This run uses the ASAP7 PDK with modified .lib files. The gates' delay, capacitance and power values were changed, so the results differ from those of the original ASAP7. The other PDK files (.lef, .gds, wire RC) are unchanged.

<file path="src/rtl/id_decode_hazard.sv">
// id_decode_hazard: decode stage of the 32-bit MIPS pipeline, sitting between IF and EX.
// It decodes each accepted instruction into register fields and classifies it by type.
// It keeps a HAZ_DEPTH-deep window of the destinations of older instructions still in flight.
// A source that matches an in-flight destination either stalls the stage or is forwarded.
// The output register uses a valid/ready handshake.
// After a HALT is accepted the stage stops accepting instructions until reset.
// Optional feature macro: ID_FORWARD_EN turns on the operand-forwarding selects.
// Without it, every match stalls and the forwarding selects are tied to zero.
// Only XLEN = 32 and HAZ_DEPTH in 1..3 are meaningful.
module id_decode_hazard #(
    parameter int XLEN      = 32,
    parameter int RA_W      = 5,
    parameter int HAZ_DEPTH = 2
) (
    input  logic            clk,
    input  logic            rst_n,
    input  logic            in_valid,
    output logic            in_ready,
    input  logic [XLEN-1:0] in_instr,
    output logic            out_valid,
    input  logic            out_ready,
    output logic [5:0]      out_opcode,
    output logic [1:0]      out_type,
    output logic [RA_W-1:0] out_rs,
    output logic [RA_W-1:0] out_rt,
    output logic [RA_W-1:0] out_rd,
    output logic [4:0]      out_sa,
    output logic [5:0]      out_funct,
    output logic [15:0]     out_imm,
    output logic [25:0]     out_jaddr,
    output logic            out_wb_en,
    output logic [RA_W-1:0] out_wb_reg,
    output logic            out_illegal,
    output logic [1:0]      fwd_rs_sel,
    output logic [1:0]      fwd_rt_sel,
    output logic            stall,
    output logic            halted
);

`ifdef ID_FORWARD_EN
    localparam bit FWD_EN = 1'b1;
`else
    localparam bit FWD_EN = 1'b0;
`endif

    localparam logic [1:0] TYPE_R    = 2'd0;
    localparam logic [1:0] TYPE_J    = 2'd1;
    localparam logic [1:0] TYPE_HALT = 2'd2;
    localparam logic [1:0] TYPE_I    = 2'd3;

    localparam logic [5:0] OP_RTYPE = 6'h00;
    localparam logic [5:0] OP_J     = 6'h02;
    localparam logic [5:0] OP_BEQ   = 6'h04;
    localparam logic [5:0] OP_BNE   = 6'h05;
    localparam logic [5:0] OP_ADDI  = 6'h08;
    localparam logic [5:0] OP_ANDI  = 6'h0C;
    localparam logic [5:0] OP_LW    = 6'h23;
    localparam logic [5:0] OP_SW    = 6'h2B;
    localparam logic [5:0] OP_HALT  = 6'h3F;

    // Raw fields of the instruction presented by IF
    logic [5:0]      dec_opcode;
    logic [RA_W-1:0] dec_rs;
    logic [RA_W-1:0] dec_rt;
    logic [RA_W-1:0] dec_rd;

    assign dec_opcode = in_instr[31:26];
    assign dec_rs     = RA_W'(in_instr[25:21]);
    assign dec_rt     = RA_W'(in_instr[20:16]);
    assign dec_rd     = RA_W'(in_instr[15:11]);

    // Classification results
    logic [1:0]      dec_type;
    logic            dec_use_rs;
    logic            dec_use_rt;
    logic            dec_has_dst;
    logic [RA_W-1:0] dec_dst;
    logic            dec_load;
    logic            dec_illegal;
    logic            dec_wb_en;
    logic [RA_W-1:0] dec_wb_reg;

    // Classify the opcode: type, which sources are read, and which register is written
    always_comb begin
        dec_type    = TYPE_I;
        dec_use_rs  = 1'b0;
        dec_use_rt  = 1'b0;
        dec_has_dst = 1'b0;
        dec_dst     = '0;
        dec_load    = 1'b0;
        dec_illegal = 1'b0;
        case (dec_opcode)
            OP_RTYPE: begin
                dec_type    = TYPE_R;
                dec_use_rs  = 1'b1;
                dec_use_rt  = 1'b1;
                dec_has_dst = 1'b1;
                dec_dst     = dec_rd;
            end
            OP_J: begin
                dec_type = TYPE_J;
            end
            OP_HALT: begin
                dec_type = TYPE_HALT;
            end
            OP_ADDI, OP_ANDI: begin
                dec_use_rs  = 1'b1;
                dec_has_dst = 1'b1;
                dec_dst     = dec_rt;
            end
            OP_LW: begin
                dec_use_rs  = 1'b1;
                dec_has_dst = 1'b1;
                dec_dst     = dec_rt;
                dec_load    = 1'b1;
            end
            OP_SW, OP_BEQ, OP_BNE: begin
                dec_use_rs = 1'b1;
                dec_use_rt = 1'b1;
            end
            default: begin
                // Unknown opcode: flows through as a NOP, reads and writes nothing
                dec_illegal = 1'b1;
            end
        endcase
    end

    // A write to r0 is architecturally discarded, so it never enters the window
    assign dec_wb_en  = dec_has_dst && (dec_dst != '0);
    assign dec_wb_reg = dec_wb_en ? dec_dst : '0;

    // In-flight destination window, slot 0 is the instruction now held in the output register
    logic            slot_vld_p1 [HAZ_DEPTH];
    logic [RA_W-1:0] slot_reg_p1 [HAZ_DEPTH];
    logic            slot_ld_p1  [HAZ_DEPTH];

    logic       rs_hit;
    logic       rt_hit;
    logic [1:0] rs_sel;
    logic [1:0] rt_sel;
    logic       rs_ld;
    logic       rt_ld;
    logic       rs_blk;
    logic       rt_blk;
    logic       hazard;
    logic       advance;
    logic       accept;

    // Search the window from oldest to newest so the newest matching producer wins
    always_comb begin
        rs_hit = 1'b0;
        rt_hit = 1'b0;
        rs_sel = 2'd0;
        rt_sel = 2'd0;
        rs_ld  = 1'b0;
        rt_ld  = 1'b0;
        for (int i = HAZ_DEPTH - 1; i >= 0; i--) begin
            if (slot_vld_p1[i] && dec_use_rs && (dec_rs != '0) && (slot_reg_p1[i] == dec_rs)) begin
                rs_hit = 1'b1;
                rs_sel = 2'(i + 1);
                rs_ld  = slot_ld_p1[i];
            end
            if (slot_vld_p1[i] && dec_use_rt && (dec_rt != '0) && (slot_reg_p1[i] == dec_rt)) begin
                rt_hit = 1'b1;
                rt_sel = 2'(i + 1);
                rt_ld  = slot_ld_p1[i];
            end
        end
    end

    // With forwarding only a load still sitting in slot 0 blocks (its data is not ready yet)
    assign rs_blk = rs_hit & (~FWD_EN | (rs_ld & (rs_sel == 2'd1)));
    assign rt_blk = rt_hit & (~FWD_EN | (rt_ld & (rt_sel == 2'd1)));
    assign hazard = rs_blk | rt_blk;

    assign advance  = out_ready | ~out_valid;
    assign in_ready = advance & ~halted & ~hazard;
    assign accept   = in_valid & in_ready;
    assign stall    = in_valid & ~halted & hazard;

    // Age the window whenever the output register moves; a bubble enters as an invalid slot
    always_ff @(posedge clk) begin
        if (!rst_n) begin
            for (int i = 0; i < HAZ_DEPTH; i++) begin
                slot_vld_p1[i] <= 1'b0;
                slot_ld_p1[i]  <= 1'b0;
            end
        end else if (advance) begin
            for (int i = HAZ_DEPTH - 1; i > 0; i--) begin
                slot_vld_p1[i] <= slot_vld_p1[i-1];
                slot_reg_p1[i] <= slot_reg_p1[i-1];
                slot_ld_p1[i]  <= slot_ld_p1[i-1];
            end
            slot_vld_p1[0] <= accept & dec_wb_en;
            slot_reg_p1[0] <= dec_wb_reg;
            slot_ld_p1[0]  <= accept & dec_wb_en & dec_load;
        end
    end

    // ---- decode -> EX output register boundary ----
    // Output register: load on acceptance, drop valid on a bubble, hold under backpressure
    always_ff @(posedge clk) begin
        if (!rst_n) begin
            out_valid   <= 1'b0;
            out_opcode  <= '0;
            out_type    <= '0;
            out_rs      <= '0;
            out_rt      <= '0;
            out_rd      <= '0;
            out_sa      <= '0;
            out_funct   <= '0;
            out_imm     <= '0;
            out_jaddr   <= '0;
            out_wb_en   <= 1'b0;
            out_wb_reg  <= '0;
            out_illegal <= 1'b0;
`ifdef ID_FORWARD_EN
            fwd_rs_sel  <= 2'd0;
            fwd_rt_sel  <= 2'd0;
`endif
        end else if (advance) begin
            out_valid <= accept;
            if (accept) begin
                out_opcode  <= dec_opcode;
                out_type    <= dec_type;
                out_rs      <= dec_rs;
                out_rt      <= dec_rt;
                out_rd      <= dec_rd;
                out_sa      <= in_instr[10:6];
                out_funct   <= in_instr[5:0];
                out_imm     <= in_instr[15:0];
                out_jaddr   <= in_instr[25:0];
                out_wb_en   <= dec_wb_en;
                out_wb_reg  <= dec_wb_reg;
                out_illegal <= dec_illegal;
`ifdef ID_FORWARD_EN
                fwd_rs_sel  <= rs_sel;
                fwd_rt_sel  <= rt_sel;
`endif
            end
        end
    end

`ifndef ID_FORWARD_EN
    assign fwd_rs_sel = 2'd0;
    assign fwd_rt_sel = 2'd0;
`endif

    // HALT is sticky until reset
    always_ff @(posedge clk) begin
        if (!rst_n) begin
            halted <= 1'b0;
        end else if (accept && (dec_type == TYPE_HALT)) begin
            halted <= 1'b1;
        end
    end

endmodule
</file>
<file path="config.mk">
export PLATFORM = asap7
export DESIGN_NAME = id_decode_hazard
export DESIGN_NICKNAME = d
export VERILOG_FILES = /design/src/rtl/id_decode_hazard.sv
export SDC_FILE = /design/constraint.sdc
export NUM_CORES = 1
export LEC_CHECK = 0
export BUFFER_PORTS_ARGS = -buffer_cell BUFx2_ASAP7_75t_R
export CORE_ASPECT_RATIO = 0.6
export CORE_MARGIN = 1
export CORE_UTILIZATION = 40
export CORNER = TC
export DETAILED_ROUTE_END_ITERATION = 8
export HOLD_SLACK_MARGIN = 15.0
export MAX_ROUTING_LAYER = M5
export PLACE_DENSITY = 0.66
export RECOVER_POWER = 25
export SLEW_MARGIN = 20
export SYNTH_ARGS = -nofsm -noshare
export SYNTH_HDL_FRONTEND = slang
export SYNTH_SLANG_ARGS = --single-unit
export TC_NLDM_LIB_FILES = /design/modified/asap7sc7p5t_AO_RVT_TT_nldm_211120.lib /design/modified/asap7sc7p5t_INVBUF_RVT_TT_nldm_220122.lib /design/modified/asap7sc7p5t_OA_RVT_TT_nldm_211120.lib /design/modified/asap7sc7p5t_SIMPLE_RVT_TT_nldm_211120.lib /design/modified/asap7sc7p5t_SEQ_RVT_TT_nldm_220123.lib
</file>
<file path="constraint.sdc">
# times in ps, capacitances in fF
create_clock -name clk -period 540 [get_ports clk]
set_input_delay 54 -clock clk [delete_from_list [all_inputs] [get_ports clk]]
set_output_delay 54 -clock clk [all_outputs]
set_load 1 [all_outputs]
</file>
<file path="asap7_excerpts/config.mk">
# Some lines of asap7/config.mk
# A value set with ?= is a default, which the design's own settings replace.
export DONT_USE_CELLS          = *x1p*_ASAP7* *xp*_ASAP7*
export DONT_USE_CELLS          += SDF* ICG*
export PLACE_DENSITY ?= 0.60
export MIN_ROUTING_LAYER       ?= M2
export MIN_CLK_ROUTING_LAYER   ?= M4
export MAX_ROUTING_LAYER       ?= M7
</file>
<file path="asap7_excerpts/tech.lef">
# Some lines of asap7/lef/asap7_tech_1x_201209.lef
LAYER M1
  TYPE ROUTING ;
  DIRECTION VERTICAL ;
  PITCH 0.036 ;
  WIDTH 0.018 ;
END M1
LAYER M2
  TYPE ROUTING ;
  DIRECTION HORIZONTAL ;
  WIDTH 0.018 ;
  PITCH 0.045 0.036 ;
END M2
LAYER M3
  TYPE ROUTING ;
  DIRECTION VERTICAL ;
  PITCH 0.036 ;
  WIDTH 0.018 ;
END M3
LAYER M4
  TYPE ROUTING ;
  DIRECTION HORIZONTAL ;
  PITCH 0.048 ;
  WIDTH 0.024 ;
END M4
LAYER M5
  TYPE ROUTING ;
  DIRECTION VERTICAL ;
  PITCH 0.048 ;
  WIDTH 0.024 ;
END M5
LAYER M6
  TYPE ROUTING ;
  DIRECTION HORIZONTAL ;
  PITCH 0.064 ;
  WIDTH 0.032 ;
END M6
LAYER M7
  TYPE ROUTING ;
  DIRECTION VERTICAL ;
  PITCH 0.064 ;
  WIDTH 0.032 ;
  TYPE ROUTING ;
  DIRECTION VERTICAL ;
END M7
# Some lines of asap7/lef/asap7sc7p5t_28_R_1x_220121a.lef
SITE asap7sc7p5t
  CLASS CORE ;
  SIZE 0.054 BY 0.270 ;
END asap7sc7p5t
</file>
<file path="asap7_excerpts/setRC.tcl">
# Some lines of asap7/setRC.tcl
# kohm/um and fF/um, for estimates until the routed wires are extracted.
set_layer_rc -layer M2 -resistance 4.62311E-02 -capacitance 1.84542E-01
set_layer_rc -layer M3 -resistance 3.63251E-02 -capacitance 1.53955E-01
set_layer_rc -layer M4 -resistance 2.03083E-02 -capacitance 1.89434E-01
set_layer_rc -layer M5 -resistance 1.93005E-02 -capacitance 1.71593E-01
set_layer_rc -layer M6 -resistance 1.18619E-02 -capacitance 1.76146E-01
set_layer_rc -layer M7 -resistance 1.25311E-02 -capacitance 1.47030E-01
set_wire_rc -signal -resistance 3.23151E-02 -capacitance 1.73323E-01
set_wire_rc -clock -resistance 5.13971E-02 -capacitance 1.44549E-01
</file>
<file path="asap7_excerpts/modified/cells.lib">
/* modified .lib: these are not the original PDK's values */
/* Excerpt of the modified library that the flow read. It holds, for a selection of cell families,
   the type with the most total area after synthesis (run 1). It also covers part of the worst setup
   path after layout (run 1). Delay tables are given for some arcs of that path, cut to the rows and
   columns near its slews and loads. Of an arc's conditions, only those that set its delay on the
   path are kept. Further tables are examples, with their first few index points only. Units and
   nominal conditions, the same in each file, are given once. Other cells, attributes and tables are
   omitted. */
/* /design/modified/asap7sc7p5t_AO_RVT_TT_nldm_211120.lib (modified) */
library (asap7sc7p5t_AO_RVT_TT_nldm_211120) {
  delay_model : table_lookup;
  capacitive_load_unit (1,ff);
  leakage_power_unit : "1pW";
  time_unit : "1ps";
  voltage_unit : "1V";
  nom_voltage : 0.7;
  lu_table_template (delay_template_7x7_x1) {
    variable_1 : input_net_transition;
    variable_2 : total_output_net_capacitance;
  }
  cell (AO21x1_ASAP7_75t_R) {
    area : 0.08748;
    leakage_power () {
      value : 121.333;
    }
    pin (Y) {
      direction : output;
      function : "(A1 * A2) + (B)";
      timing () {
        related_pin : "A1";
        timing_sense : positive_unate;
        timing_type : combinational;
        cell_rise (delay_template_7x7_x1) {
          index_1 ("5, 10, 20");
          index_2 ("0.72, 1.44");
          values ( \
            "17.6699, 21.1381", \
            "18.844, 22.3105", \
            "21.0007, 24.4709" \
          );
        }
      }
    }
    pin (A1) {
      direction : input;
      capacitance : 0.394778;
      rise_capacitance : 0.394778;
      fall_capacitance : 0.38871;
    }
    pin (A2) {
      direction : input;
      capacitance : 0.404714;
      rise_capacitance : 0.404714;
      fall_capacitance : 0.404423;
    }
    pin (B) {
      direction : input;
      capacitance : 0.405223;
      rise_capacitance : 0.400802;
      fall_capacitance : 0.405223;
    }
  }
}
/* /design/modified/asap7sc7p5t_INVBUF_RVT_TT_nldm_220122.lib (modified) */
library (asap7sc7p5t_INVBUF_RVT_TT_nldm_211120) {
  lu_table_template (delay_template_7x7_x1) {
    variable_1 : input_net_transition;
    variable_2 : total_output_net_capacitance;
  }
  power_lut_template (power_template_7x7_x1) {
    variable_1 : input_transition_time;
    variable_2 : total_output_net_capacitance;
  }
  cell (BUFx2_ASAP7_75t_R) {
    area : 0.0729;
    pin (Y) {
      direction : output;
      function : "A";
      timing () {
        related_pin : "A";
        timing_sense : positive_unate;
        timing_type : combinational;
        cell_rise (delay_template_7x7_x1) {
          index_1 ("5, 10, 20, 40");
          index_2 ("1.44, 2.88");
          values ( \
            "19.1958, 22.9541", \
            "21.2108, 24.8901", \
            "24.8726, 28.5768", \
            "30.9446, 34.7648" \
          );
        }
      }
    }
    pin (A) {
      direction : input;
      capacitance : 0.406052;
      rise_capacitance : 0.406052;
      fall_capacitance : 0.406015;
    }
  }
  cell (BUFx6f_ASAP7_75t_R) {
    area : 0.1458;
    leakage_power () {
      value : 487.034;
    }
    pin (Y) {
      direction : output;
      function : "A";
      internal_power () {
        related_pin : "A";
        rise_power (power_template_7x7_x1) {
          index_1 ("5, 10");
          index_2 ("2.88, 5.76, 11.52");
          values ( \
            "0.620892, 0.649017, 0.677069", \
            "0.60811, 0.634215, 0.662593" \
          );
        }
      }
    }
    pin (A) {
      direction : input;
      capacitance : 0.914181;
      rise_capacitance : 0.913284;
      fall_capacitance : 0.914181;
    }
  }
  cell (INVx1_ASAP7_75t_R) {
    area : 0.04374;
    leakage_power () {
      value : 46.0429;
    }
    pin (Y) {
      direction : output;
      function : "!A";
      timing () {
        related_pin : "A";
        timing_sense : negative_unate;
        timing_type : combinational;
        cell_rise (delay_template_7x7_x1) {
          index_1 ("40, 80");
          index_2 ("0.72, 1.44, 2.88");
          values ( \
            "20.24, 26.7012, 36.4246", \
            "27.1981, 36.2791, 49.9755" \
          );
        }
      }
    }
    pin (A) {
      direction : input;
      capacitance : 0.539337;
      rise_capacitance : 0.539337;
      fall_capacitance : 0.539093;
    }
  }
}
/* /design/modified/asap7sc7p5t_OA_RVT_TT_nldm_211120.lib (modified) */
library (asap7sc7p5t_OA_RVT_TT_nldm_211120) {
  lu_table_template (delay_template_7x7_x1) {
    variable_1 : input_net_transition;
    variable_2 : total_output_net_capacitance;
  }
  power_lut_template (power_template_7x7_x1) {
    variable_1 : input_transition_time;
    variable_2 : total_output_net_capacitance;
  }
  cell (OA211x2_ASAP7_75t_R) {
    area : 0.11664;
    leakage_power () {
      value : 237.669;
    }
    pin (Y) {
      direction : output;
      function : "(A1 * B * C) + (A2 * B * C)";
      internal_power () {
        related_pin : "C";
        when : "(!A1 * A2 * B)";
        rise_power (power_template_7x7_x1) {
          index_1 ("5, 10");
          index_2 ("1.44, 2.88");
          values ( \
            "0.160557, 0.165831", \
            "0.158875, 0.164268" \
          );
        }
      }
    }
    pin (A1) {
      direction : input;
      capacitance : 0.444164;
      rise_capacitance : 0.439642;
      fall_capacitance : 0.444164;
    }
    pin (A2) {
      direction : input;
      capacitance : 0.470386;
      rise_capacitance : 0.470152;
      fall_capacitance : 0.470386;
    }
    pin (B) {
      direction : input;
      capacitance : 0.358369;
      rise_capacitance : 0.358369;
      fall_capacitance : 0.35267;
    }
    pin (C) {
      direction : input;
      capacitance : 0.368053;
      rise_capacitance : 0.368053;
      fall_capacitance : 0.360229;
    }
  }
  cell (OA22x2_ASAP7_75t_R) {
    area : 0.1458;
    pin (Y) {
      direction : output;
      function : "(A1 * B1) + (A1 * B2) + (A2 * B1) + (A2 * B2)";
      timing () {
        related_pin : "A2";
        timing_sense : positive_unate;
        timing_type : combinational;
        when : "(!A1 * B1 * !B2)";
        cell_fall (delay_template_7x7_x1) {
          index_1 ("20, 40");
          index_2 ("1.44, 2.88");
          values ( \
            "30.3936, 34.1762", \
            "36.698, 40.514" \
          );
        }
      }
    }
    pin (A1) {
      direction : input;
      capacitance : 0.497984;
      rise_capacitance : 0.491925;
      fall_capacitance : 0.497984;
    }
    pin (A2) {
      direction : input;
      capacitance : 0.533135;
      rise_capacitance : 0.533135;
      fall_capacitance : 0.532602;
    }
    pin (B1) {
      direction : input;
      capacitance : 0.455138;
      rise_capacitance : 0.455066;
      fall_capacitance : 0.455138;
    }
    pin (B2) {
      direction : input;
      capacitance : 0.50474;
      rise_capacitance : 0.50474;
      fall_capacitance : 0.498554;
    }
  }
}
/* /design/modified/asap7sc7p5t_SIMPLE_RVT_TT_nldm_211120.lib (modified) */
library (asap7sc7p5t_SIMPLE_RVT_TT_nldm_211120) {
  lu_table_template (delay_template_7x7_x1) {
    variable_1 : input_net_transition;
    variable_2 : total_output_net_capacitance;
  }
  cell (AND3x1_ASAP7_75t_R) {
    area : 0.08748;
    leakage_power () {
      value : 92.6992;
    }
    pin (Y) {
      direction : output;
      function : "(A * B * C)";
      timing () {
        related_pin : "C";
        timing_sense : positive_unate;
        timing_type : combinational;
        cell_rise (delay_template_7x7_x1) {
          index_1 ("20, 40, 80");
          index_2 ("0.72, 1.44");
          values ( \
            "30.4619, 34.8289", \
            "33.8571, 38.3313", \
            "39.0572, 43.6252" \
          );
        }
      }
    }
    pin (A) {
      direction : input;
      capacitance : 0.477702;
      rise_capacitance : 0.477173;
      fall_capacitance : 0.477702;
    }
    pin (B) {
      direction : input;
      capacitance : 0.447942;
      rise_capacitance : 0.447942;
      fall_capacitance : 0.438292;
    }
    pin (C) {
      direction : input;
      capacitance : 0.447355;
      rise_capacitance : 0.447355;
      fall_capacitance : 0.436814;
    }
  }
  cell (NAND2x1_ASAP7_75t_R) {
    area : 0.08748;
    leakage_power () {
      value : 108.57;
    }
    pin (Y) {
      direction : output;
      function : "(!A) + (!B)";
      timing () {
        related_pin : "A";
        timing_sense : negative_unate;
        timing_type : combinational;
        cell_rise (delay_template_7x7_x1) {
          index_1 ("5, 10");
          index_2 ("0.72, 1.44, 2.88");
          values ( \
            "12.7638, 16.4098, 23.521", \
            "14.8738, 18.6394, 25.7269" \
          );
        }
      }
    }
    pin (A) {
      direction : input;
      capacitance : 1.00999;
      rise_capacitance : 1.00999;
      fall_capacitance : 0.97305;
    }
    pin (B) {
      direction : input;
      capacitance : 1.01014;
      rise_capacitance : 1.00862;
      fall_capacitance : 1.01014;
    }
  }
  cell (NOR2x1_ASAP7_75t_R) {
    area : 0.08748;
    leakage_power () {
      value : 87.8072;
    }
    pin (Y) {
      direction : output;
      function : "(!A * !B)";
      timing () {
        related_pin : "A";
        timing_sense : negative_unate;
        timing_type : combinational;
        cell_rise (delay_template_7x7_x1) {
          index_1 ("5, 10");
          index_2 ("0.72, 1.44");
          values ( \
            "9.4011, 12.243", \
            "10.9242, 13.7885" \
          );
        }
      }
    }
    pin (A) {
      direction : input;
      capacitance : 1.00136;
      rise_capacitance : 0.963743;
      fall_capacitance : 1.00136;
    }
    pin (B) {
      direction : input;
      capacitance : 1.01718;
      rise_capacitance : 1.01718;
      fall_capacitance : 1.01471;
    }
  }
  cell (OR5x1_ASAP7_75t_R) {
    area : 0.11664;
    leakage_power () {
      value : 115.233;
    }
    pin (Y) {
      direction : output;
      function : "(A) + (B) + (C) + (D) + (E)";
      timing () {
        related_pin : "E";
        timing_sense : positive_unate;
        timing_type : combinational;
        cell_fall (delay_template_7x7_x1) {
          index_1 ("10, 20, 40");
          index_2 ("0.72, 1.44");
          values ( \
            "67.4686, 74.0239", \
            "70.2015, 76.7643", \
            "74.8858, 81.4685" \
          );
        }
      }
    }
    pin (A) {
      direction : input;
      capacitance : 0.547661;
      rise_capacitance : 0.547661;
      fall_capacitance : 0.546215;
    }
    pin (B) {
      direction : input;
      capacitance : 0.497847;
      rise_capacitance : 0.485645;
      fall_capacitance : 0.497847;
    }
    pin (C) {
      direction : input;
      capacitance : 0.496086;
      rise_capacitance : 0.483535;
      fall_capacitance : 0.496086;
    }
    pin (D) {
      direction : input;
      capacitance : 0.496754;
      rise_capacitance : 0.484463;
      fall_capacitance : 0.496754;
    }
    pin (E) {
      direction : input;
      capacitance : 0.536301;
      rise_capacitance : 0.52312;
      fall_capacitance : 0.536301;
    }
  }
  cell (TIELOx1_ASAP7_75t_R) {
    area : 0.04374;
    leakage_power () {
      value : 2.18538;
    }
    pin (L) {
      direction : output;
      function : "0";
    }
  }
  cell (XNOR2x2_ASAP7_75t_R) {
    area : 0.16038;
    pin (Y) {
      direction : output;
      function : "(A * B) + (!A * !B)";
      timing () {
        related_pin : "A";
        timing_sense : negative_unate;
        timing_type : combinational;
        when : "!B";
        cell_fall (delay_template_7x7_x1) {
          index_1 ("40, 80, 160");
          index_2 ("1.44, 2.88");
          values ( \
            "72.5765, 78.6589", \
            "83.5383, 89.5978", \
            "98.8885, 104.965" \
          );
        }
      }
    }
    pin (A) {
      direction : input;
      capacitance : 0.953202;
      rise_capacitance : 0.949025;
      fall_capacitance : 0.953202;
    }
    pin (B) {
      direction : input;
      capacitance : 0.921541;
      rise_capacitance : 0.921541;
      fall_capacitance : 0.819055;
    }
  }
  cell (XOR2x2_ASAP7_75t_R) {
    area : 0.16038;
    leakage_power () {
      value : 291.94;
    }
    pin (Y) {
      direction : output;
      function : "(A * !B) + (!A * B)";
    }
    pin (A) {
      direction : input;
      capacitance : 0.90242;
      rise_capacitance : 0.822364;
      fall_capacitance : 0.90242;
    }
    pin (B) {
      direction : input;
      capacitance : 0.95259;
      rise_capacitance : 0.95259;
      fall_capacitance : 0.94505;
    }
  }
}
/* /design/modified/asap7sc7p5t_SEQ_RVT_TT_nldm_220123.lib (modified) */
library (asap7sc7p5t_SEQ_RVT_TT_nldm_220123) {
  lu_table_template (delay_template_7x7) {
    variable_1 : input_net_transition;
    variable_2 : total_output_net_capacitance;
  }
  power_lut_template (passive_power_template_7x1) {
    variable_1 : input_transition_time;
  }
  cell (DFFHQNx1_ASAP7_75t_R) {
    area : 0.2916;
    leakage_power () {
      value : 307.848;
    }
    pin (QN) {
      direction : output;
      function : "IQN";
      timing () {
        related_pin : "CLK";
        timing_sense : non_unate;
        timing_type : rising_edge;
        cell_rise (delay_template_7x7) {
          index_1 ("20, 40");
          index_2 ("2.88, 5.76");
          values ( \
            "62.0991, 74.8738", \
            "67.2915, 80.062" \
          );
        }
      }
    }
    pin (CLK) {
      direction : input;
      capacitance : 0.43201;
      rise_capacitance : 0.431765;
      fall_capacitance : 0.43201;
      internal_power () {
        when : "(!D * !QN)";
        fall_power (passive_power_template_7x1) {
          index_1 ("5, 10, 20");
          values ( \
            "0.814849, 0.809975, 0.801599" \
          );
        }
      }
    }
    pin (D) {
      direction : input;
      capacitance : 0.508528;
      rise_capacitance : 0.508528;
      fall_capacitance : 0.505692;
    }
    ff (IQN,IQNN) {
      clocked_on : "CLK";
      next_state : "!D";
    }
  }
}
</file>
The following results are with the modified .lib, not the original.
Word-level counts from Yosys, hierarchy flattened. Memories as Yosys holds them, arrays and structs flattened. Cells that the tools add are included.

Register bits after elaboration: 85. Bits in writable memories: 12. Input port bits: 36. Output and inout port bits: 91. Word-level logic and storage cells: 83. Memories kept: 2.

Memories: slot_reg_p1 (depth 2, bits a word 5, rd ports 2, clocked after memory_dff 0, write ports 2, RTL line 134) `logic [RA_W-1:0] slot_reg_p1 [HAZ_DEPTH];`; slot_vld_p1 (depth 2, bits a word 1, rd ports 2, clocked after memory_dff 0, write ports 2, RTL line 133) `logic slot_vld_p1 [HAZ_DEPTH];`.

Eq/ne operators: 13. Multiplexer cells: 17. Bitwise logic cells: 13. Reductions and logical operators: 24.

Operator list (count): 5-bit == test (4); 6-bit == test, second input constant (3); 5-bit nonzero test (3); 1-bit logical AND (14); 1-bit 2-to-1 mux (14); 6-bit by 3-bit == test with 1-bit output, second input constant (2); 6-bit by 4-bit == test with 1-bit output, second input constant (2); 5-bit one-hot mux with 2 select lines (1); 9-bit OR reduction (1); 4-bit OR reduction (2); 7-bit OR reduction (1); 1-bit AND (6); 6-bit by 2-bit == test with 1-bit output, second input constant (1); 6-bit logical NOT (1); 2-bit one-hot mux with 3 select lines (1); 5-bit 2-to-1 mux (1); 1-bit bitwise OR (4); 1-bit NOT (3); 3-bit OR reduction (1); 2-bit == test, second input constant (1); 2-bit AND reduction (1).

Depth between registers and ports, before layout. Gate-level depths: netlist (run 1).

Depth after elaboration: 14. Gate-level depth with buffers: 10. Depth with buffers taken out: 6.

Worst setup path after synthesis (run 1). No wires, ideal clock.

Path kind: register -> output. Start point: memory slot_reg_p1[0][4]. End point: output port stall. Arrival: 352.5 ps. Data required time: 486.0 ps. Path slack: 133.5 ps. Cell stages (with the launch flop): 9. Path buffers: 2. Path through: DFFHQNx1 XNOR2x2 OR5x1 OA22x2 OA33x2 BUFx6f BUFx6f INVx1 AND3x1.

RTL lines: from (decl) (RTL line 134); to (decl) (RTL line 36) `output logic stall,`.

Use of the excerpt's cells after synthesis (run 1).
Cells by type: DFFHQNx1 (count 55, area 16.038 sq um); BUFx6f (count 44, area 6.415 sq um); BUFx2 (count 72, area 5.249 sq um); OA211x2 (count 39, area 4.549 sq um); AO21x1 (count 42, area 3.674 sq um); INVx1 (count 51, area 2.231 sq um); XOR2x2 (count 10, area 1.604 sq um); AND3x1 (count 11, area 0.962 sq um); NAND2x1 (count 11, area 0.962 sq um); XNOR2x2 (count 6, area 0.962 sq um); OR5x1 (count 5, area 0.583 sq um); NOR2x1 (count 6, area 0.525 sq um); OA22x2 (count 3, area 0.437 sq um); TIELOx1 (count 1, area 0.044 sq um); other types (16) (count 50, area 5.555 sq um); all cells (count 406, area 49.791 sq um).

Slew, load and delay along the final worst setup path (run 1). Loads are pin plus wire capacitance. Wire resistance can move a delay away from a plain table lookup.

Path kind: register -> output. Launch clock arrival: 64.4 ps.

Arc by arc: DFFHQNx1 (pins CLK -> QN, transitions rise -> rise, input wire delay 0.0 ps, input slew 31.5 ps, fanout 4, output load 4.67 fF, arc delay 72.8 ps); XNOR2x2 (pins A -> Y, transitions rise -> fall, input wire delay 0.3 ps, input slew 51.9 ps, fanout 1, output load 0.62 fF, arc delay 72.3 ps); OR5x1 (pins E -> Y, transitions fall -> fall, input wire delay 0.1 ps, input slew 16.2 ps, fanout 1, output load 0.69 fF, arc delay 68.9 ps); OA22x2 (pins A2 -> Y, transitions fall -> fall, input wire delay 0.1 ps, input slew 22.8 ps, fanout 1, output load 1.28 fF, arc delay 30.8 ps); OA33x2 (pins A1 -> Y, transitions fall -> fall, input wire delay 0.2 ps, input slew 11.9 ps, fanout 17, output load 11.37 fF, arc delay 66.7 ps); INVx1 (pins A -> Y, transitions fall -> rise, input wire delay 2.7 ps, input slew 56.1 ps, fanout 1, output load 0.52 fF, arc delay 20.9 ps); AND3x1 (pins C -> Y, transitions rise -> rise, input wire delay 0.0 ps, input slew 23.1 ps, fanout 1, output load 0.54 fF, arc delay 29.9 ps); BUFx2 (pins A -> Y, transitions rise -> rise, input wire delay 0.0 ps, input slew 13.5 ps, fanout 1, output load 1.38 fF, arc delay 22.3 ps).

Arrival: 452.4 ps. Data required time: 486.0 ps. Path slack: 33.6 ps.

The following results are with the modified .lib, not the original.
==> results.md, run 1 <==
- The maximum clock insertion buffer count is 2.
- The most frequently used cell type in the post-synthesis netlist is BUFx2.
- Buffers placed on the I/O ports in this run total 122.
- The number of buffers added to fix hold violations after cts is 0.
- The leftover overflow at the end of global routing is 0.
- The total negative slack for setup checks is 0 ps.
- The die extent in x is 16.4 um.
- The via count of the first global-routing pass was 3138.
- The worst reg2reg path depth is 6.
- The congestion estimate from routability-driven global placement came to 0.613.
- The overall global routing resource usage is 0.0901.
- In the routed layout, each cell is associated on average with a via count of 7.02.
- The number of cells upsized or downsized after cts is 0.
- The share of total power dissipated in combinational logic is 0.228.
- The worst slack at placement is 48.4 ps.
- Cell internal power was estimated by the tool at 0.272 mW.
- The flow ran to the end, and the final reports show no timing, DRC or antenna violations.
- The number of setup violations in the final report is 0.
- The classification of the worst-slack hold path is in2reg.
- The layout cell share with drive strength beyond 1 is 0.499.
- The worst supply voltage drop on vdd is 0.00200 V.
- Max-cap violations in this run came to 0.
- The total number of yosys warnings is 1.
- For this run, design rule violations remaining after detail routing come to 0.
- The fraction of power consumed by sequential logic is 0.563.
- The worst setup path startpoint is slot_reg_p1[0][4].
- The wire length reported by the detailed router is 1.02 mm.
- The worst setup path is captured at an output port.
- The area added between synthesis and finish is 0.497%.
- The standard-cell row count is 31.
- The endpoint arrival time on the critical path is 452 ps.
- The worst setup path endpoint is stall.
- The kind of start point of the critical path is a flip-flop.
- After the first detailed-routing iteration, the DRC count stood at 59.
- The source of the worst register-to-register timing path is slot_reg_p1[0][4].
- The clock-pin slew reported for the worst setup and hold paths after clock tree synthesis is 32 ps.
- The average cell area after synthesis is 0.123 um2.
- The register with the most flip-flops in the layout has 10 of them.
- The synthesized netlist occupies a cell area of 49.8 um2.
- In the synthesized netlist, the cells that appear most often are BUFx2, DFFHQNx1, INVx1, BUFx6f, AO21x1.
- At the worst endpoint, the required time is 486 ps.
- The count of different cell masters after synthesis is 30.
- More flip-flops sit in one register than any other, and that register is slot_reg_p1.
- Subtracting the final worst setup slack from the clock period gives 506 ps.
- The total clock buffers created by CTS is 5.
- In the synthesized netlist, the number of instances is 406.
- The die boundary height is 10.6 um.
- After detailed routing, the average wire length per cell comes to 2.09 um.
- The via total after detailed routing is 3419.
- Summed over all nets, the switching power comes to 0.0724 mW.
- DFFHQNx1 takes more of the synthesized area than any other cell.
- By startpoint and endpoint, the worst setup path is classified as reg2out.
- Of the total power, the share spent switching nets is 0.210.
- After layout, the worst setup slack is 33.6 ps.
- The final hold violation count is 0.
- The clock reaches the later pin of the worst-skew pair after 65 ps.
- The initial standard-cell utilization of the core is 0.414.
- The first global-routing pass estimated 1.54 mm of wire.
- The worst-margin pin slew is 186 ps.
- The floorplan core area is 120 um2.
- The register-to-register path setup slack is 47 ps.
- The share of the clock period used by the worst path after layout is 0.938.
- Pin placement for this block handled 127 I/O pins.
- The die covers 175 um2.
- Of the post-synthesis cell area, the dominant cell type holds 0.322.
- Between clock sinks in the finished design, the worst skew comes to 3.74 ps.
- The relative slew slack is 0.419.
- The number of flip-flops and latches in the synthesized netlist is 55.
- The final-stage net count is 460.
- The share of total power in the clock network is 0.209.
- Once detail routing completed, the nets flagged for antenna violations numbered 0.
- In this run the critical register-to-register path is captured at out_wb_reg[3].
- Entering global routing, the biggest net connects 55 pins.
- The antenna diode instance count is 0.
- The analysis attributes to cell leakage a power of 52.6 nW.
- The count of final max-slew check failures is 0.
- Buffers added to address setup during post-CTS repair amount to 0.
- In the final layout, the registers with the most flip-flops are slot_reg_p1: 10 flops, out_opcode: 6 flops.
- In the synthesized netlist the dominant register cell turns out to be DFFHQNx1.
- The placed wire-length estimate is 747 um.
- Yosys attributes the largest share of cell area to DFFHQNx1, BUFx6f, BUFx2.
- Setup repair after global routing left no endpoint under its margin.
- The CTS H-tree depth is 2.
- The cell sitting at the root of the clock tree is a BUFx4.
- The number of iterations in the first detailed-routing pass is 4.
- The largest fanout of any net on the critical path is 17.
- For this run, asynchronously set or reset flops after synthesis account for 0.
- The number of sinks driven by the clock tree is 55.
- The clock tree from TritonCTS is done.
- The power density of the placed cells is 6890 nW/um2.
- The maximum clock frequency is 1970 MHz.
- The sequential share of the synthesized area is 0.322.
[worst min-delay path by stage]
stage                     cells past startpoint           endpoint               from  slack (ps)
after CTS                                     2       out_funct[4]        in_instr[4]          18
final                                         2       out_funct[1]        in_instr[1]          20
after global routing                          2       out_funct[2]        in_instr[2]          16
after detailed placement                      1  slot_reg_p1[0][6]  slot_reg_p1[0][6]          60
after global placement                        1  slot_reg_p1[0][7]  slot_reg_p1[0][7]          60
after floorplan                               1  slot_reg_p1[0][9]  slot_reg_p1[0][9]          56
[layout by cell type (no fill, tap or decap), types with 3 or more instances in the layout]
master,instances
AO22x1,5
AND2x2,7
NAND2x1,11
AND3x1,11
OA21x2,8
OR2x2,3
TIELOx1,4
OA211x2,39
OAI21x1,3
NOR2x1,6
DFFHQNx1,55
BUFx2,122
BUFx4,6
AND4x1,4
XOR2x2,10
INVx1,51
OA22x2,3
OR5x1,5
XNOR2x2,6
AO21x1,42
AOI21x1,8
[metal layers]
metal	wire length, um	global-route usage	vias up
M1	-	-	1298
M2	477	0.180	1813
M3	380	0.106	247
M4	110	0.0328	61
M5	50	0.0243	0
M6	0	-	0
M7	0	-	-
[power groups by stage]
stage	sequential, mW	combinational (mW)	clock [mW]
global route	0.194	0.0824	0.0758
CTS	0.194	0.0790	0.0725
finish	0.194	0.0785	0.0721
global placement	0.201	0.0780	0
detailed placement	0.201	0.0787	0
floorplan	0.199	0.0818	0
[cell families after synthesis]
| kind of cell | Yosys count | synth area share |
|---|---|---|
| AO/OA/AOI/OAI | 114 | 0.246 |
| XOR/XNOR | 16 | 0.0515 |
| buffers and inverters | 167 | 0.279 |
| flip-flops | 55 | 0.322 |
| other | 1 | 0.000878 |
| AND/OR/NAND/NOR | 53 | 0.101 |
[worst max-delay path, cell delays in order (launching register included)]
cell,delay (ps)
DFFHQNx1,73
XNOR2x2,72
OR5x1,69
OA22x2,31
OA33x2,67
INVx1,21
AND3x1,30
BUFx2,22
[stage by stage]
step | std cells | util | power (mW) | area [um2] | hold slack [ps]
6_report | 487 | 0.416 | 0.345 | 50.0 | 19.6
5_1_grt | 487 | 0.416 | 0.353 | 50.0 | 15.5
4_1_cts | 487 | 0.416 | 0.346 | 50.0 | 18.4
3_5_place_dp | 479 | 0.409 | 0.280 | 49.1 | 59.7
3_3_place_gp | 479 | 0.409 | 0.279 | 49.1 | 60.0
2_1_floorplan | 409 | - | 0.281 | 49.9 | 56.2
[area by class of cell]
cell class | instances | area [um2]
tie | 4 | 0.175
tap | 62 | 1.81
multi-input combinational | 183 | 19.8
sequential | 55 | 16.0
fill | 618 | 70.2
clock buffer | 8 | 0.904
timing repair buffer | 124 | 9.07
inverter | 51 | 2.23
Note: power is estimated with default switching activity, not from simulation.
==> run 2, diff against run 1 <==
==> constraint.sdc (replaced) <==
# times in ps, capacitances in fF
create_clock -name clk -period 510 [get_ports clk]
set_input_delay 51 -clock clk [delete_from_list [all_inputs] [get_ports clk]]
set_output_delay 51 -clock clk [all_outputs]
set_load 1 [all_outputs]
The following results are with the modified .lib, not the original.
==> results.md, run 2 (synthesis results as in run 1) <==
- The class of the most critical setup path is reg2out (unchanged).
- Leading cell types in the layout, fill and taps excluded: BUFx2, DFFHQNx1, INVx1 (unchanged).
- The clock tree from TritonCTS is done (unchanged).
- The number of setup violations in the final report is 0 (unchanged).
- The count of input and output buffers is 122 (unchanged).
- The total negative slack for setup checks is 0 ps (unchanged).
- The root cell of the clock tree was BUFx4 (unchanged).
- The largest clock skew in the final design was 4.63 ps (was 3.74 ps).
- The layout cell share with drive strength beyond 1 is 0.513 (was 0.499).
- The count of final max-slew check failures is 0 (unchanged).
- The final cell area excluding filler cells is 51.0 um2 (was 50.0 um2).
- The CTS H-tree depth is 2 (unchanged).
- The M4 track demand over resource in global routing was 0.0351 (was 0.0328).
- The data required time at the worst endpoint was 459 ps (was 486 ps).
- The starting DRC count in detailed routing came to 55 (was 59).
- The worst supply voltage drop on vdd was 0.00183 V (was 0.00200 V).
- The classification of the worst-slack hold path is in2reg (unchanged).
- The floorplan core area is 120 um2 (unchanged).
- The power density of the placed cells is 7190 nW/um2 (was 6890 nW/um2).
- The clock-pin slew reported for the worst setup and hold paths after clock tree synthesis came to 33 ps (was 32 ps).
- The number of iterations in the first detailed-routing pass is 4 (unchanged).
- The via count of the first global-routing pass is 3136 (was 3138).
- The clock latency of the later-clocked register in the worst-skew pair is 66 ps (was 65 ps).
- The worst-margin pin slew came to 162 ps (was 186 ps).
- The antenna diode instance count is 0 (unchanged).
- The endpoint arrival time on the critical path is 436 ps (was 452 ps).
- The slowest cell on the critical path is DFFHQNx1 (unchanged).
- The leakage power figure is 53.8 nW (was 52.6 nW).
- The boundary pin count is 127 (unchanged).
- The M2 usage in global routing is 0.182 (was 0.180).
- The placed wire-length estimate was 768 um (was 747 um).
- Outcome: completed (unchanged).
- The total clock buffers created by CTS was 5 (unchanged).
- The mean routed wirelength per cell was 2.07 um (was 2.09 um).
- The standard-cell row count is 31 (unchanged).
- Setup repair after global routing missed its margin: no (unchanged).
- The largest incremental delay on the critical path is 70 ps (was 73 ps).
- The detailed-route DRC error count is 0 (unchanged).
- The global-route wire length before repair is 1.55 mm (was 1.54 mm).
- The relative slew slack is 0.494 (was 0.419).
- The largest fanout of any net on the critical path is 9 (was 17).
- Biggest registers after layout: slot_reg_p1: 10 flops, out_opcode: 6 flops (unchanged).
- The overall global routing resource usage is 0.0912 (was 0.0901).
- The maximum number of pins on one net before global-route repair is 54 (was 55).
- The number of filler instances in the final layout is 603 (was 618).
- The final hold violation count is 0 (unchanged).
- The initial standard-cell utilization of the core came to 0.414 (unchanged).
- The cell area after placement came to 49.4 um2 (was 49.1 um2).
- The area added between synthesis and finish is 2.43% (was 0.497%).
- The vias per cell is 6.75 (was 7.02).
- The wire length reported by the detailed router is 1.04 mm (was 1.02 mm).
- The final weighted congestion of routability-driven global placement is 0.621 (was 0.613).
- The final worst slack is 23.4 ps (was 33.6 ps).
- The final-stage net count is 472 (was 460).
- The worst slack at placement is 62.0 ps (was 48.4 ps).
- The utilization after layout is 0.424 (was 0.416).
- In the finished design, the share of the clock period the worst path needs comes to 0.954.
- The number of sinks driven by the clock tree is 55 (unchanged).
- The time the worst path needs with I/O delays and setup is 487 ps.
- The remaining antenna violation count after routing came to 0 (unchanged).
- Cell Chain, Critical Path: XNOR2x2, OR5x1, OA22x2, OA33x2, INVx1, AND3x1, BUFx2 (unchanged).
- The die boundary height is 10.6 um (unchanged).
- The number of cells upsized or downsized after cts is 0 (unchanged).
- The busiest metal layer after global routing is M2 (unchanged).
- The via total after detailed routing is 3366 (was 3419).
- The max-cap violation count is 0 (unchanged).
- The leading cell type in the layout, fill and taps excluded was BUFx2 (unchanged).
- The maximum clock insertion buffer count is 2 (unchanged).
- The total die area was 175 um2 (unchanged).
- The flip-flop count of the largest register, all copies and words added was 10 (unchanged).
- The type of destination of the critical path is an output port (unchanged).
- The routing usage on M3 is 0.107 (was 0.106).
- The largest register by flop count is slot_reg_p1 (unchanged).
- The kind of start point of the critical path is a flip-flop (unchanged).
- Timing would allow up to 2060 MHz.
- The die extent in x came to 16.4 um (unchanged).
- The leftover overflow at the end of global routing came to 0 (unchanged).
[run 2: layout make-up]
class | count | area (um2) | area share
clock buffers | 8 | 0.904 | 0.0177
inverters | 51 | 2.23 | 0.0437
multi-input cells | 183 | 19.8 | 0.389
flip-flops and latches | 55 | 16.0 | 0.314
well taps | 62 | 1.81 | 0.0354
tie cells | 4 | 0.175 | 0.00343
repair buffers | 136 | 10.0 | 0.197
[run 2: final timing paths]
path,startpoint,endpoint,slack (ps),depth (start not counted)
setup reg to reg,slot_reg_p1[0][1],out_rt[0],65,7
setup / recovery,slot_reg_p1[0][1],stall,23,7
hold / removal,in_instr[3],out_funct[3],17,3
hold reg to reg,slot_reg_p1[0][9],slot_reg_p1[0][9],60,1
[run 2: worst max-delay path: cells and delay by family (launching register included)]
family,cells,cell delay (ps)
and+or+nand+nor,2,98
buffers and inverters,2,42
DFF,1,70
AOI/OAI and AO/OA,2,89
xor gates and xnor gates,1,69
[run 2: timing repair]
item,4_1_cts,5_1_grt
setup buffers,0,0
hold endpoints to repair,0,10
hold buffers,0,10
[run 2: per-layer routing]
layer | vias to the layer above | routed length (um)
M7 | - | 0
M6 | 0 | 0
M5 | 0 | 50
M4 | 63 | 118
M3 | 218 | 401
M2 | 1763 | 465
M1 | 1322 | -
[run 2: stage by stage]
step / total power [mW] / hold slack [ps] / cells
5_1_grt: 0.375 / 15.4 / 499
2_1_floorplan: 0.298 / 56.2 / 409
4_1_cts: 0.366 / 15.6 / 489
3_3_place_gp: 0.296 / 59.5 / 481
3_5_place_dp: 0.297 / 60.9 / 481
6_report: 0.367 / 17.5 / 499
[run 2: report_power, final]
group,internal [mW],switching [mW]
logic,0.0522,0.0330
registers,0.199,0.00680
clock network,0.0391,0.0369
total,0.290,0.0767
==> run 3, diff against run 2 <==
--- a/config.mk
+++ b/config.mk
@@ -10,6 +10,7 @@
 export CORE_MARGIN = 1
 export CORE_UTILIZATION = 40
 export CORNER = TC
+export CTS_BUF_LIST = BUFx8_ASAP7_75t_R BUFx16f_ASAP7_75t_R
 export DETAILED_ROUTE_END_ITERATION = 8
 export HOLD_SLACK_MARGIN = 15.0
 export MAX_ROUTING_LAYER = M5
The following results are with the modified .lib, not the original.
==> results.md, run 3 (synthesis results as in run 1) <==
- The classification of the worst-slack hold path is in2reg (unchanged).
- The worst setup path startpoint is slot_reg_p1[0][1] (unchanged).
- The floorplan core area is 120 um2 (unchanged).
- The number of sinks driven by the clock tree came to 55 (unchanged).
- The antenna diode instance count is 0 (unchanged).
- The flip-flop count of the largest register, all copies and words added is 10 (unchanged).
- The overall global routing resource usage is 0.0923 (was 0.0912).
- The leftover overflow at the end of global routing is 0 (unchanged).
- The maximum clock frequency is 2110 MHz (was 2060 MHz).
- The type of destination of the critical path is an output port (unchanged).
- The area added between synthesis and finish is 1.23% (was 2.43%).
- The boundary pin count is 127 (unchanged).
- The share of the clock period used by the worst path after layout is 0.928 (was 0.954).
- The power density of the placed cells came to 7360 nW/um2 (was 7190 nW/um2).
- Outcome: completed (unchanged).
- The via total after detailed routing is 3336 (was 3366).
- The mean routed wirelength per cell is 2.11 um (was 2.07 um).
- The number of iterations in the first detailed-routing pass is 4 (unchanged).
- The total die area is 175 um2 (unchanged).
- The clock-pin slew reported for the worst setup and hold paths after clock tree synthesis was 21 ps (was 33 ps).
- The initial standard-cell utilization of the core is 0.414 (unchanged).
- The max-cap violation count is 0 (unchanged).
- The source of the worst register-to-register timing path is slot_reg_p1[0][4] (was slot_reg_p1[0][1]).
- The capture instance of the worst register-to-register path is out_wb_reg[1] (was out_rt[0]).
- The critical path buffer and inverter count was 2 (unchanged).
- The number of filler instances in the final layout is 611 (was 603).
- The largest fanout of any net on the critical path was 9 (unchanged).
- The largest register by flop count is slot_reg_p1 (unchanged).
- The number of standard cells in the final layout excluding fillers is 489 (was 499).
- The clock latency of the later-clocked register in the worst-skew pair is 55 ps (was 66 ps).
- The largest incremental delay on the critical path is 69 ps (was 70 ps).
- The utilization after layout is 0.419 (was 0.424).
- The worst-case hold slack is 29.1 ps (was 17.5 ps).
- The layout cell share with drive strength beyond 1 is 0.499 (was 0.513).
- The final-stage net count is 462 (was 472).
- The worst-margin pin slew came to 162 ps (about the same).
- The detailed-route DRC error count is 0 (unchanged).
- The combinational cell fraction of total power is 0.226 (was 0.233).
- The worst setup path endpoint is stall (unchanged).
- The maximum clock insertion buffer count came to 2 (unchanged).
- The time the worst path needs with I/O delays and setup was 473 ps (was 487 ps).
- The global-route wire length before repair is 1.55 mm (about the same).
- The switching portion of total power is 0.209 (about the same).
- The total clock buffers created by CTS is 5 (unchanged).
- The CTS H-tree depth is 2 (unchanged).
- The path length in cells of the critical path is 7 (unchanged).
- The remaining antenna violation count after routing is 0 (unchanged).
- The die extent in x is 16.4 um (unchanged).
- The worst reg2reg path depth is 7 (unchanged).
- The wire length reported by the detailed router is 1.03 mm (was 1.04 mm).
- The largest clock skew in the final design was 3.09 ps (was 4.63 ps).
- The placed wire-length estimate is 768 um (unchanged).
- The number of cells upsized or downsized after cts was 0 (unchanged).
- Setup repair after global routing missed its margin: no (unchanged).
- The share of total power in the clock network is 0.219 (was 0.207).
- The final hold violation count came to 0 (unchanged).
- The cell count after placement is 481 (unchanged).
- Cell Chain, Critical Path: XNOR2x2, OR5x1, OA22x2, OA33x2, INVx1, AND3x1, BUFx2 (unchanged).
- The standard-cell row count came to 31 (unchanged).
- The root cell of the clock tree is BUFx8 (was BUFx4).
- The leading cell type in the layout, fill and taps excluded is BUFx2 (unchanged).
- The via count of the first global-routing pass is 3143 (was 3136).
- The number of setup violations in the final report is 0 (unchanged).
- The number of buffers added for setup after CTS is 0 (unchanged).
- The endpoint arrival time on the critical path came to 422 ps (was 436 ps).
- The cell family with the largest share of critical-path delay is simple AND/OR/NAND/NOR gates (unchanged).
- The switching power summed over all nets is 0.0775 mW (was 0.0767 mW).
- The count of final max-slew check failures is 0 (unchanged).
- The vias per cell is 6.82 (was 6.75).
- The die boundary height came to 10.6 um (unchanged).
- The slowest cell on the critical path is XNOR2x2 (was DFFHQNx1).
- Leading cell types in the layout, fill and taps excluded: BUFx2, DFFHQNx1, INVx1 (unchanged).
- The maximum number of pins on one net before global-route repair is 54 (unchanged).
- The number of buffers added to fix hold violations after cts is 0 (unchanged).
- The total negative slack for setup checks is 0 ps (unchanged).
- The final weighted congestion of routability-driven global placement is 0.621 (unchanged).
- Biggest registers after layout: slot_reg_p1: 10 flops, out_opcode: 6 flops (unchanged).
- The worst supply voltage drop on vdd is 0.00204 V (was 0.00183 V).
- The data required time at the worst endpoint is 459 ps (about the same).
- The count of input and output buffers is 122 (unchanged).
- The cell internal power dissipation came to 0.294 mW (was 0.290 mW).
- The clock tree from TritonCTS is done (unchanged).
- The fraction of power consumed by sequential logic is 0.555 (was 0.560).
- The kind of start point of the critical path is a flip-flop (unchanged).
- The leakage power figure came to 53.2 nW (was 53.8 nW).
- The class of the most critical setup path is reg2out (unchanged).
- The relative slew slack is 0.494 (about the same).
- The register-to-register path setup slack came to 69 ps (was 65 ps).
- The starting DRC count in detailed routing was 56 (was 55).
-- run 3: worst register-to-register path, stage delays in order, from the launching register on --
cell	delay, ps
DFFHQNx1	66
XNOR2x2	71
OR5x1	69
OA22x2	31
OA33x2	59
NAND2x2	48
BUFx6f	47
OA211x2	41
-- run 3: worst min path at each step --
stage | cells past startpoint | slack (ps) | start | endpoint
final | 2 | 29 | in_instr[0] | out_funct[0]
after global routing | 2 | 27 | in_instr[1] | out_funct[1]
after CTS | 2 | 28 | in_instr[0] | out_funct[0]
after detailed placement | 1 | 61 | slot_reg_p1[0][7] | slot_reg_p1[0][7]
after global placement | 1 | 59 | slot_reg_p1[0][9] | slot_reg_p1[0][9]
after floorplan | 1 | 56 | slot_reg_p1[0][9] | slot_reg_p1[0][9]
-- run 3: area by class of cell --
type / instances / area [um2] / area share
clock buffers: 5 / 0.875 / 0.0174
clock inverters: 3 / 0.160 / 0.00318
inverters: 51 / 2.23 / 0.0443
multi-input cells: 183 / 19.8 / 0.393
flip-flops and latches: 55 / 16.0 / 0.318
well taps: 62 / 1.81 / 0.0359
tie cells: 4 / 0.175 / 0.00347
repair buffers: 126 / 9.30 / 0.185
-- run 3: routing by layer --
layer / up-vias / global-route usage / routed length (um)
M5: 0 / 0.0279 / 54
M6: 0 / - / 0
M4: 63 / 0.0351 / 116
M3: 226 / 0.107 / 387
M7: - / - / 0
M1: 1302 / - / -
M2: 1745 / 0.183 / 474
-- run 3: per-stage QoR --
| step | instance area, um2 | total power, mW | worst slack [ps] |
|---|---|---|---|
| finish | 50.4 | 0.371 | 36.7 |
| detailed placement | 49.4 | 0.297 | 62.0 |
| CTS | 50.4 | 0.373 | 36.8 |
| floorplan | 49.9 | 0.298 | 106 |
| global route | 50.4 | 0.380 | 27.8 |
| global placement | 49.4 | 0.296 | 68.1 |
-- run 3: power groups by stage --
stage	clock network [mW]	logic, mW	registers (mW)
global route	0.0857	0.0880	0.207
global placement	0	0.0836	0.213
finish	0.0813	0.0837	0.206
floorplan	0	0.0867	0.211
detailed placement	0	0.0841	0.213
CTS	0.0821	0.0844	0.206
